File: src/rtl/seq_detector_param.sv
// Serial pattern detector with a runtime-loadable PAT_W-bit pattern, optional
// overlapping matches, a bit-valid qualifier and a saturating match counter.
module seq_detector_param #(
  parameter int               PAT_W   = 4,
  parameter logic [PAT_W-1:0] PAT_DEF = 4'b1011,
  parameter int               CNT_W   = 8
) (
  input  logic             clk,
  input  logic             rst,
  input  logic             en,
  input  logic             in,
  input  logic             load,
  input  logic [PAT_W-1:0] pat_in,
  input  logic             overlap,
  input  logic             cnt_clr,
  output logic             y,
  output logic             y_q,
  output logic [CNT_W-1:0] match_cnt,
  output logic             cnt_sat
);

  localparam int               VC_W    = $clog2(PAT_W);
  localparam logic [VC_W-1:0]  VC_MAX  = VC_W'(PAT_W - 1);
  localparam logic [CNT_W-1:0] CNT_MAX = '1;

  logic [PAT_W-1:0] pat_r;
  logic [PAT_W-2:0] hist;
  logic [VC_W-1:0]  vcnt;
  logic [PAT_W-1:0] window;
  logic             match;

  // NOTE: every variable written here gets a value on every path, so no latch is inferred.
  always_comb begin
    window = {hist, in};
    match  = en & ~rst & ~load & (vcnt == VC_MAX) & (window == pat_r);
  end

  assign y = match;

  // NOTE: state uses non-blocking assignments so all registers update from pre-edge values.
  always_ff @(posedge clk) begin
    if (rst) begin
      pat_r     <= PAT_DEF;
      hist      <= '0;
      vcnt      <= '0;
      y_q       <= 1'b0;
      match_cnt <= '0;
      cnt_sat   <= 1'b0;
    end else begin
      // Pattern / history path: a load discards the bit presented alongside it.
      if (load) begin
        pat_r <= pat_in;
        hist  <= '0;
        vcnt  <= '0;
      end else if (en) begin
        y_q <= match;
        if (match && !overlap) begin
          hist <= '0;
          vcnt <= '0;
        end else begin
          hist <= window[PAT_W-2:0];
          if (vcnt != VC_MAX) vcnt <= vcnt + VC_W'(1);
        end
      end

      // Counter path: a clear wins over a match arriving in the same cycle.
      if (cnt_clr) begin
        match_cnt <= '0;
        cnt_sat   <= 1'b0;
      end else if (match && (match_cnt != CNT_MAX)) begin
        match_cnt <= match_cnt + CNT_W'(1);
        if (match_cnt == CNT_MAX - CNT_W'(1)) cnt_sat <= 1'b1;
      end
    end
  end

endmodule

File: config.mk
export PLATFORM = asap7
export DESIGN_NAME = seq_detector_param
export DESIGN_NICKNAME = d
export VERILOG_FILES = /design/src/rtl/seq_detector_param.sv
export SDC_FILE = /design/constraint.sdc
export NUM_CORES = 1
export LEC_CHECK = 0
export ABC_AREA = 1
export BUFFER_PORTS_ARGS = -buffer_cell BUFx2_ASAP7_75t_R
export CAP_MARGIN = 15
export CORE_UTILIZATION = 28
export CORNER = TC
export CTS_CLUSTER_SIZE = 20
export DETAILED_ROUTE_END_ITERATION = 8
export GPL_TIMING_DRIVEN = 1
export PLACE_DENSITY = 0.58
export SLEW_MARGIN = 20
export SYNTH_ARGS = -nofsm -noshare
export SYNTH_HDL_FRONTEND = slang
export SYNTH_SLANG_ARGS = --single-unit
File: constraint.sdc
# times in ps, capacitances in fF
create_clock -name clk -period 265 [get_ports clk]
set_clock_uncertainty 15 [all_clocks]
set_input_delay 39.75 -clock clk [delete_from_list [all_inputs] [get_ports clk]]
set_output_delay 39.75 -clock clk [all_outputs]
set_load 1 [all_outputs]
; After elaboration in Yosys (flattened, before gate mapping)
; Cells that the tools add are included.
[word_totals]
register_bits = 19
latch_bits = 0
mem_bits_rw = 0
rom_bits = 0
in_bits = 11
out_inout_bits = 11
elab_cells = 31
n_memories = 0
[op_classes]
addsub = 2
multipliers = 0
n_div = 0
magnitude_cmp = 0
eq_ne = 5
shifts = 0
mux = 3
n_bitwise = 6
n_reduce_logical = 9
[ops]
columns = cell, n
row1 = $add A8 B1 Y8 const B, 1
row2 = $eq A8 B8 Y1 const B, 1
row3 = $ne A8 B8 Y1 const B, 1
row4 = $reduce_and A2 Y1, 3
row5 = $and A1 B1 Y1, 4
row6 = $eq A4 B4 Y1, 1
row7 = $mux W2, 2
row8 = $reduce_or A2 Y1, 2
row9 = $mux W3, 1
row10 = $add A2 B1 Y2 const B, 1
row11 = $eq A2 B2 Y1 const B, 1
row12 = $logic_and A1 B1 Y1, 2
row13 = $ne A2 B2 Y1 const B, 1
row14 = $not A1 Y1, 2
row15 = $reduce_bool A2 Y1, 1
row16 = $logic_not A1 Y1, 1

; Depth between registers and ports, before layout
; Gate-level depths: netlist (run 1).
[logic_depth]
ltp_word = 8
mapped_depth = 8
depth_no_buf = 7

; Least setup slack after synthesis (run 1)
; No wires, ideal clock.
[synth_path]
kind = reg2reg
startpoint = register match_cnt[0]
endpoint = register match_cnt[0]
t_arrival_ps = 216.2
t_required_ps = 228.4
slack_ps = 12.2
path_stages_with_launch = 7
n_path_buf = 0
synth_period_minus_slack_ps = 252.8
path_cell_list = DFFHQNx1 > NOR2x2 > NAND2x2 > NOR2x2 > NOR3x2 > NAND2x1 > AOI21x1
[synth_via]
elab_chain_cells = 2
[synth_rtl]
columns = item, line_no
row1 = "start, declared", 18  ; output logic [CNT_W-1:0] match_cnt,
row2 = "start signal, assigned", 71  ; match_cnt <= match_cnt + CNT_W'(1);
row3 = branches (longest 2 deep; another with $add A8 B1 Y8), -
; Parallel ways; which one is timed is not known.
; A chain may end at the register's enable or synchronous reset.

; Worst setup path after layout (run 1)
[layout_path]
startpoint = register hist[1]
endpoint = output port y
[layout_via]
elab_chain_cells = 2
[layout_rtl]
columns = item, line_no
row1 = "start, declared", 27  ; logic [PAT_W-2:0] hist;
row2 = "start signal, assigned", 61  ; hist <= window[PAT_W-2:0];
row3 = $eq A4 B4 Y1, 35  ; match = en & ~rst & ~load & (vcnt == VC_MAX) & (window == pat_r);
row4 = $and A1 B1 Y1, 35
row5 = "end, declared", 16  ; output logic y,
; Every way passes these cells.

==> results.rst, run 1 <==
.. list-table::
   :header-rows: 1

   * - Metric
     - Value
   * - Status
     - complete, but fails checks
   * - Violations in the final reports
     - setup timing
   * - Area after DPL
     - 21.00 um^2
   * - Headroom to the max-slew limit
     - 0.8089
   * - Global placement routability congestion
     - about 0.51
   * - Final HPWL from detailed placement
     - ~230 um
   * - Pin count of the biggest net entering global routing
     - 12
   * - Async set-reset flop share out of synthesis
     - 0
   * - Number of vias in the routed layout
     - 1152
   * - Worst-case setup margin in the final layout
     - -6.782 ps
   * - Number of cells after detailed placement
     - roughly 210
   * - CTS Root Cell
     - BUFx2
   * - Worst hold path class
     - input port to flip-flop
   * - Highest ir drop seen on vdd
     - 1845 uV
   * - Initial core utilization
     - 0.2858
   * - Share of the yosys chip area belonging to registers
     - 0.3140
   * - Final critical path time including I/O delays and setup
     - 271.8 ps
   * - Worst reg2reg path startpoint
     - hist[1]$_SDFFE_PP0P_
   * - Register Area
     - 5.540 um^2
   * - Reg2Reg Capture Point
     - match_cnt[2]$_SDFFE_PP0P_
   * - Number of warning messages in the yosys log
     - 1
   * - Layer with the highest usage
     - M2
   * - Number of remaining DRC errors
     - 0
   * - Floorplan die height
     - between 9 and 10 um
   * - Post-placement setup slack
     - 28.11 ps
   * - Global-route track usage on M3
     - 0.07937
   * - Setup Viol. Count Final
     - 1
   * - DRC violation total after the first TritonRoute iteration
     - 5
   * - Count of TritonRoute iterations in the first routing pass
     - 2
   * - Core box area
     - 61.73 um^2
   * - WL final
     - 292 um
   * - Number of clock buffers inserted by TritonCTS
     - 3
   * - Insertion delay to the later sink of the worst-skew pair
     - 48 ps
   * - Sum of M3 wire segment lengths after detailed routing
     - between 100 and 150 um
   * - FMAX
     - 3679 MHz
   * - Crit. Startpoint
     - hist[1]$_SDFFE_PP0P_
   * - Total Die Area
     - 98.74 um^2
   * - Power, Total
     - 0.1692 mW
   * - Number of global-route vias before repair
     - 1162
   * - Area used by multi-input combinational logic
     - 10.69 um^2
   * - Top cell type by total area after synthesis
     - DFFHQNx1
   * - Global-route wire length before repair
     - around 500 um
   * - Horizontal die dimension
     - 9.937 um
   * - Most used standard cell by instance count after synthesis
     - DFFHQNx1
   * - Power Density
     - 7339 mW/mm^2
   * - Synth Cell Area
     - 17.64 um^2
   * - Number of antenna repair diodes
     - 0
   * - Critical Path Fanout Max
     - 2
   * - Crit end category
     - output port
   * - Filler instances
     - 310
   * - M2 capacity usage during global routing
     - 0.08374
   * - Post-synthesis cell type count
     - 26
   * - Fraction of layout instances using a drive strength above 1
     - 0.4438
   * - Number of cells produced by synthesis
     - around 130
   * - Syn avg cell area
     - between 0.1 and 0.15 um^2
   * - Post-route standard cell area excluding fillers
     - 23.05 um^2
   * - Clock-pin transition on the worst setup and hold timing paths
     - 37 ps
   * - Category of the worst setup path launch point
     - flip-flop
   * - Portion of synthesized cell area occupied by the leading cell type
     - 0.3140
   * - Final hold violation count
     - 0
   * - Total of flip-flops plus latches after synthesis
     - 19
   * - Sink Count
     - 19
   * - Critical Path End
     - y
   * - M4 routed WL
     - 19 um
   * - Number of placement rows
     - 29
   * - Most frequently used flop master after synthesis
     - DFFHQNx1
   * - Number of placed I/O pins
     - 22
   * - Average via count per standard cell
     - 4.881
   * - M4 track demand over resource
     - 0.02192
   * - Clock tree buffer depth
     - 2
   * - Cell types occupying the most area after synthesis
     - DFFHQNx1, AOI21x1, OAI21x1
   * - TritonCTS clock tree
     - done
   * - Post-route clock period utilization
     - 1.026
   * - IO buf count
     - 21
   * - Flop2flop setup slack
     - roughly 18 ps
   * - Area overhead of the layout relative to synthesis
     - 30.66%
   * - Worst setup path category
     - flip-flop to output port
   * - Most used standard cells in the synthesized netlist
     - DFFHQNx1, AOI21x1, INVx1, OAI21x1, NAND2x1
   * - Syn_nets
     - about 140
   * - Critical path data required time
     - between 200 and 250 ps
   * - Depth of the worst register-to-register path
     - 7
   * - Number of cells in the finished layout apart from fillers
     - about 240
   * - All-layer global routing usage
     - 0.03959
   * - WL M2
     - ~120 um
   * - RSZ-0062 raised after global routing
     - true
   * - Antenna violation net count after detailed routing
     - 0
   * - Transition time of the tightest slew-check pin
     - 61.17 ps
   * - Data arrival, critical path
     - 217 ps
   * - Standby leakage power
     - 20.16 nW
   * - Hold path cells
     - 3
   * - Leftover overflow at the end of global routing
     - 0
   * - Net count of the finished layout
     - 190
   * - H-Tree Depth
     - 1
   * - Routed length per instance
     - 1.237 um
   * - Final Max Tran Viols
     - 0
   * - Reported max-cap violation count
     - 0
-- cell usage in the layout (no fill, tap or decap) --
cell type and n:
AOI21x1 17, NOR2x2 5, NAND3x1 1, NAND2x1 13
AO21x1 5, AND3x1 1, NAND3x2 2, OA211x2 1
XNOR2x2 1, NOR3x1 2, INVx1 16, INVx4 1
OAI21x1 15, BUFx2 28, BUFx3 22, NAND2x2 1
DFFHQNx1 19, BUFx10 1, XOR2x2 10, OR2x2 1
NOR2x1 9, OA21x2 2, INVx2 3, OR4x1 1
NOR3x2 1
-- metrics by stage --
stage	hold WS (ps)	setup TNS [ps]	utilization
2_1_floorplan	27.09	0	-
3_3_place_gp	38.53	0	0.3401
3_5_place_dp	38.78	0	0.3401
4_1_cts	2.744	-9.507	0.3692
5_1_grt	2.190	-14.79	0.3734
6_report	3.577	-6.782	0.3734
-- power breakdown --
part	total (mW)	internal, mW	switching [mW]
sequential	0.0876	0.0862	0.00138
combinational	0.0262	0.0127	0.0135
clock	0.0554	0.0275	0.0279
-- area by class of cell --
type	instances	share of cell area
multi-input combinational	88	0.4636
sequential	19	0.2404
timing repair buffer	47	0.1626
tap	58	0.07337
inverter	20	0.04175
clock buffer	4	0.01834
-- worst min path at each step --
stage / endpoint / slack, ps / from
floorplan: hist[0]$_SDFFE_PP0P_ / 27 / in
global placement: cnt_sat$_SDFFE_PP0P_ / 39 / cnt_sat$_SDFFE_PP0P_
detailed placement: cnt_sat$_SDFFE_PP0P_ / 39 / cnt_sat$_SDFFE_PP0P_
CTS: hist[2]$_SDFFE_PP0P_ / 3 / overlap
global route: pat_r[2]$_SDFFE_PP0P_ / 2 / pat_in[2]
finish: hist[2]$_SDFFE_PP0P_ / 4 / overlap
-- worst max-delay path: stages (launching register included) --
cell      delay [ps]
DFFHQNx1          62
XOR2x2            45
NOR2x2            15
NAND3x2           18
INVx2             11
BUFx3             18
-- sequential cells by signal, indices dropped and copies added, names as in the netlist --
signal	cells
match_cnt	8
pat_r	4
hist	3
vcnt	2
cnt_sat	1
y_q	1
-- routing by layer --
layer	vias up	share of wire
M6	0	0
M5	0	0.021
M4	11	0.065
M7	-	0
M1	509	-
M2	603	0.41
M3	29	0.50
-- repair_timing --
item | 4_1_cts | 5_1_grt
hold buffers | 5 | 0
endpoints found under the hold margin | 6 | 0
pin swaps | 6 | 6
gates resized for setup | 3 | 0
setup endpoints to repair | 1 | 1
setup buffers | 10 | 3
-- cell families (layout without fill, tap and decap cells) --
kind of cell / count (synthesis) / in the layout / share of synthesized area
AO/OA/AOI/OAI: 40 / 40 / 0.2545
XOR/XNOR: 11 / 11 / 0.1000
buffers and inverters: 26 / 71 / 0.08678
flip-flops: 19 / 19 / 0.3140
AND/OR/NAND/NOR: 37 / 37 / 0.2446
(Power assumes the default switching activity.)
==> run 2: changes to the inputs <==
- GPL_TIMING_DRIVEN: 1 -> 0
==> results.rst, run 2 (synthesis results as in run 1) <==
.. list-table::
   :header-rows: 1

   * - Metric
     - Value
   * - Reported max-cap violation count
     - 0
   * - Headroom to the max-slew limit
     - 0.8029
   * - Net count of the finished layout
     - 185
   * - Worst setup path category
     - flip-flop to output port
   * - Worst-case setup margin in the final layout
     - -9.758 ps
   * - Transition time of the tightest slew-check pin
     - 63.07 ps
   * - Standby leakage power
     - 19.46 nW
   * - Highest ir drop seen on vdd
     - approximately 2100 uV
   * - IO buf count
     - 17
   * - Register Area
     - about 5.5 um^2
   * - Number of clock buffers inserted by TritonCTS
     - 3
   * - Fraction of layout instances using a drive strength above 1
     - 0.4393
   * - Post-placement setup slack
     - -6.468 ps
   * - WL final
     - around 300 um
   * - Horizontal die dimension
     - 9.937 um
   * - Routed length per instance
     - 1.281 um
   * - DRC violation total after the first TritonRoute iteration
     - 15
   * - Number of cells after detailed placement
     - between 200 and 250
   * - Setup Viol. Count Final
     - 1
   * - Critical Path Fanout Max
     - 2
   * - Area used by multi-input combinational logic
     - ~11 um^2
   * - Number of cells in the finished layout apart from fillers
     - about 230
   * - Critical Path End
     - y
   * - Core box area
     - 61.73 um^2
   * - Pin count of the biggest net entering global routing
     - 11
   * - Largest regs
     - match_cnt (8), pat_r (4), hist (3)
   * - Global-route track usage on M3
     - 0.07873
   * - CTS Root Cell
     - BUFx2
   * - Initial core utilization
     - 0.2858
   * - Crit. Startpoint
     - pat_r[0]$_SDFFE_PP1P_
   * - Count of TritonRoute iterations in the first routing pass
     - 2
   * - Final critical path time including I/O delays and setup
     - 274.8 ps
   * - Commonest non-fill, non-tap cell in the layout
     - BUFx2
   * - Global-route wire length before repair
     - 504 um
   * - Global placement routability congestion
     - 0.5091
   * - Total Die Area
     - between 90 and 100 um^2
   * - Top reg by flops
     - match_cnt
   * - FMAX
     - 3640 MHz
   * - Depth of the worst register-to-register path
     - 7
   * - Number of global-route vias before repair
     - 1180
   * - Reg2Reg Capture Point
     - match_cnt[2]$_SDFFE_PP0P_
   * - All-layer global routing usage
     - 0.03973
   * - Max reg flops
     - 8
   * - Number of placed I/O pins
     - 22
   * - Floorplan die height
     - approximately 9.9 um
   * - Post-route clock period utilization
     - 1.037
   * - Category of the worst setup path launch point
     - flip-flop
   * - Antenna violation net count after detailed routing
     - 0
   * - TritonCTS clock tree
     - done
   * - Power Density
     - roughly 6900 mW/mm^2
   * - Number of placement rows
     - 29
   * - Crit end category
     - output port
   * - Final Max Tran Viols
     - 0
   * - Critical path data required time
     - 210 ps
   * - Number of vias in the routed layout
     - 1137
   * - Sink Count
     - 19
   * - Worst hold path class
     - input port to flip-flop
   * - Leftover overflow at the end of global routing
     - 0
   * - Layer with the highest usage
     - M2
   * - Filler instances
     - approximately 320
   * - M2 capacity usage during global routing
     - 0.08662
   * - Commonest non-fill, non-tap cells in the layout
     - BUFx2, DFFHQNx1, AOI21x1
   * - Final hold violation count
     - 0
   * - RSZ-0062 raised after global routing
     - true
   * - M4 track demand over resource
     - 0.02275
   * - Final HPWL from detailed placement
     - about 220 um
   * - Flop2flop setup slack
     - 5 ps
   * - Average via count per standard cell
     - 4.922
   * - Number of remaining DRC errors
     - 0
   * - H-Tree Depth
     - 1
   * - Clock-pin transition on the worst setup and hold timing paths
     - 35 ps
   * - Data arrival, critical path
     - 220 ps
   * - Area overhead of the layout relative to synthesis
     - 28.84%
   * - Worst reg2reg path startpoint
     - hist[1]$_SDFFE_PP0P_
   * - Status
     - complete, but fails checks
   * - Violations in the final reports
     - setup timing
   * - Number of antenna repair diodes
     - 0
   * - Insertion delay to the later sink of the worst-skew pair
     - 47 ps
   * - Clock tree buffer depth
     - 2
==> run 2: cell types whose count changed in the layout (fill, tap and decap cells not counted), sizes merged <==
cell / delta
BUF: -5
==> run 2: final cells by class <==
| class | count | share of cell area |
|---|---|---|
| clock buffers | 4 | 0.01283 |
| plain buffers | 6 | 0.02502 |
| inverters | 20 | 0.04233 |
| multi-input cells | 88 | 0.4785 |
| well taps | 58 | 0.07441 |
| repair buffers | 36 | 0.1232 |
| flip-flops and latches | 19 | 0.2437 |
==> run 2: timing repair <==
action	CTS	global route
endpoints found under the hold margin	7	0
resized for setup	4	1
setup buffers	7	4
pin swaps	4	3
setup endpoints to repair	9	9
hold buffers	8	0
==> run 2: worst min-delay path by stage <==
stage               cells after the start                    end  slack, ps            startpoint
CTS                                     2  pat_r[2]$_SDFFE_PP0P_          5             pat_in[2]
global route                            2  pat_r[2]$_SDFFE_PP0P_          1             pat_in[2]
finish                                  3   hist[1]$_SDFFE_PP0P_          5               overlap
global placement                        1   cnt_sat$_SDFFE_PP0P_         39  cnt_sat$_SDFFE_PP0P_
detailed placement                      1   cnt_sat$_SDFFE_PP0P_         39  cnt_sat$_SDFFE_PP0P_
floorplan                               2   hist[0]$_SDFFE_PP0P_         27                    in
==> run 2: stage by stage <==
step                      utilization  total power, mW  hold slack, ps  instance area, um^2  setup TNS, ps
final                          0.3682           0.1559           4.549                22.73         -9.758
after global routing           0.3682           0.1607           1.399                22.73         -36.56
after CTS                      0.3616           0.1561           4.833                22.32         -10.09
after detailed placement       0.3333           0.1113           38.71                20.57         -44.70
after global placement         0.3333           0.1112           38.64                20.57         -43.94
after floorplan                     -           0.1079           27.09                17.64              0
==> run 2: layer usage <==
layer	wire length [um]	vias up
M1	-	498
M2	132	600
M3	140	31
M4	19	8
M5	4	0
M6	0	0
M7	0	-
==> run 2: where the power goes <==
group | internal [mW] | switching (mW)
Combinational | 0.0113 | 0.0136
Clock | 0.0154 | 0.0277
Sequential | 0.0862 | 0.00172
==> run 2: critical path, cell delays in order, from the launching register on <==
cell and delay, ps:
DFFHQNx1 64, XNOR2x2 46, NOR2x1 20, NAND3x2 14, INVx2 10, BUFx3 17
==> run 3: changes to the inputs <==
- CORE_UTILIZATION: 28 -> 56
- PLACE_DENSITY: 0.58 -> 0.91
- REMOVE_ABC_BUFFERS: not set -> 1
==> results.rst, run 3 (synthesis results as in run 1) <==
.. list-table::
   :header-rows: 1

   * - Metric
     - Value
   * - Status
     - complete, but fails checks
   * - Violations in the final reports
     - setup timing
   * - TritonCTS clock tree
     - done
   * - FMAX
     - 3681 MHz
   * - Ordered cell list for the critical path
     - XOR2x2 -> NOR2x2 -> NAND3x2 -> INVx2 -> BUFx3
   * - Horizontal die dimension
     - approximately 7.6 um
   * - Critical Path Fanout Max
     - 3
   * - Critical path data required time
     - 210 ps
   * - Commonest non-fill, non-tap cells in the layout
     - BUFx2, DFFHQNx1, AOI21x1
   * - H-Tree Depth
     - 1
   * - Floorplan die height
     - between 7 and 8 um
   * - Count of TritonRoute iterations in the first routing pass
     - 2
   * - Worst hold path class
     - input port to flip-flop
   * - Number of placement rows
     - 20
   * - Insertion delay to the later sink of the worst-skew pair
     - 48 ps
   * - Number of remaining DRC errors
     - 0
   * - IO buf count
     - 21
   * - Power, Total
     - 0.1556 mW
   * - Post-route standard cell area excluding fillers
     - roughly 22 um^2
   * - Standby leakage power
     - 19.32 nW
   * - Post-placement setup slack
     - -3.651 ps
   * - Number of clock buffers inserted by TritonCTS
     - 3
   * - Final Max Tran Viols
     - 0
   * - RSZ-0062 raised after global routing
     - true
   * - Commonest non-fill, non-tap cell in the layout
     - BUFx2
   * - Finished Core Util
     - 0.7393
   * - CTS Root Cell
     - BUFx2
   * - Data arrival, critical path
     - 217 ps
   * - Leftover overflow at the end of global routing
     - 0
   * - Headroom to the max-slew limit
     - 0.7634
   * - Final hold violation count
     - 0
   * - Max reg flops
     - 8
   * - All-layer global routing usage
     - 0.06439
   * - Top metal layer carrying routed signals
     - M5
   * - Area after DPL
     - 19.77 um^2
   * - Worst setup path category
     - flip-flop to output port
   * - Largest regs
     - match_cnt (8), pat_r (4), hist (3)
   * - Antenna violation net count after detailed routing
     - 0
   * - Flop2flop setup slack
     - ~0.56 ps
   * - Routed length per instance
     - 1.316 um
   * - WL M2
     - roughly 110 um
   * - Number of antenna repair diodes
     - 0
   * - Top reg by flops
     - match_cnt
   * - Number of placed I/O pins
     - 22
   * - Sum of M3 wire segment lengths after detailed routing
     - 135 um
   * - Final HPWL from detailed placement
     - 211.3 um
   * - Category of the worst setup path launch point
     - flip-flop
   * - Sink Count
     - 19
   * - Filler instances
     - 136
   * - Power Density
     - 7006 mW/mm^2
   * - Crit end category
     - output port
   * - Area overhead of the layout relative to synthesis
     - 25.87%
   * - Initial core utilization
     - 0.5874
   * - Area used by multi-input combinational logic
     - 10.82 um^2
   * - Average via count per standard cell
     - 5.381
   * - DRC violation total after the first TritonRoute iteration
     - 24
   * - Setup Viol. Count Final
     - 1
   * - Global placement routability congestion
     - 0.4871
   * - Number of global-route vias before repair
     - 1129
   * - Transition time of the tightest slew-check pin
     - roughly 76 ps
   * - Register Area
     - 5.540 um^2
   * - Worst-case setup margin in the final layout
     - -6.650 ps
   * - Worst path max stage delay
     - 66 ps
   * - Pin count of the biggest net entering global routing
     - 11
   * - Number of vias in the routed layout
     - around 1200
   * - Net count of the finished layout
     - 187
   * - Highest ir drop seen on vdd
     - 3400 uV
   * - WL final
     - 283 um
   * - Clock-pin transition on the worst setup and hold timing paths
     - 34 ps
   * - Reported max-cap violation count
     - 0
   * - Post-route clock period utilization
     - 1.025
   * - Fraction of layout instances using a drive strength above 1
     - 0.4400
   * - Global-route wire length before repair
     - 481 um
   * - Library cell contributing the largest single delay on the critical path
     - DFFHQNx1
   * - Core box area
     - 30.03 um^2
   * - Final critical path time including I/O delays and setup
     - 271.6 ps
   * - M4 routed WL
     - 19 um
   * - Total Die Area
     - 57.94 um^2
   * - Clock tree buffer depth
     - 2
run 3: cell count changes in the layout (fill, tap and decap cells not counted):
cell,before,now
NOR2x2,6,5
BUFx2,31,33
NOR2x1,8,9
BUFx6f,1,0
BUFx3,13,15
BUFx4f,1,0
run 3: where the power goes:
part,switching [mW],internal (mW)
logic,0.0137,0.0118
registers,0.00157,0.0862
clock network,0.0269,0.0154
total,0.0421,0.113
run 3: metrics by stage:
step                      hold WS, ps  std cells  TNS [ps]
after floorplan                 19.46        127         0
after detailed placement        39.59        188    -23.15
after global routing            1.382        215    -29.01
after global placement          38.27        188    -13.75
after CTS                      0.3909        208    -7.577
final                          0.3654        215    -6.650
run 3: metal layers:
metal  up-vias  GRT usage
M7           -          0
M6           0          0
M2         593     0.1413
M5           0    0.02814
M1         502          -
M4          17    0.02191
M3          45     0.1249
run 3: timing repair:
item | in CTS | in global routing
endpoints found under the hold margin | 7 | 0
setup buffers | 7 | 7
gates resized for setup | 3 | 1
endpoints found under the setup margin | 9 | 9
pin swaps | 3 | 5
gates cloned | 0 | 0
hold buffers | 9 | 0
run 3: path summary, 6_finish.rpt:
path	endpoint	cells past startpoint	start
max	y	5	hist[0]$_SDFFE_PP0P_
min	pat_r[3]$_SDFFE_PP1P_	2	load
max reg2reg	match_cnt[1]$_SDFFE_PP0P_	7	hist[0]$_SDFFE_PP0P_
min reg2reg	cnt_sat$_SDFFE_PP0P_	1	cnt_sat$_SDFFE_PP0P_
run 3: area by class of cell:
| type | count | share of cell area |
|---|---|---|
| inverter | 20 | 0.04334 |
| multi-input combinational | 88 | 0.4872 |
| timing repair buffer | 44 | 0.1543 |
| clock buffer | 4 | 0.01313 |
| sequential | 19 | 0.2495 |
| tap | 40 | 0.05253 |
run 3: worst max-delay path: cells and delay by family, from the launching register on:
family,cells,cell delay [ps]
flip-flops,1,66
XOR/XNOR,1,45
AND/OR/NAND/NOR,2,30
buffers and inverters,2,28
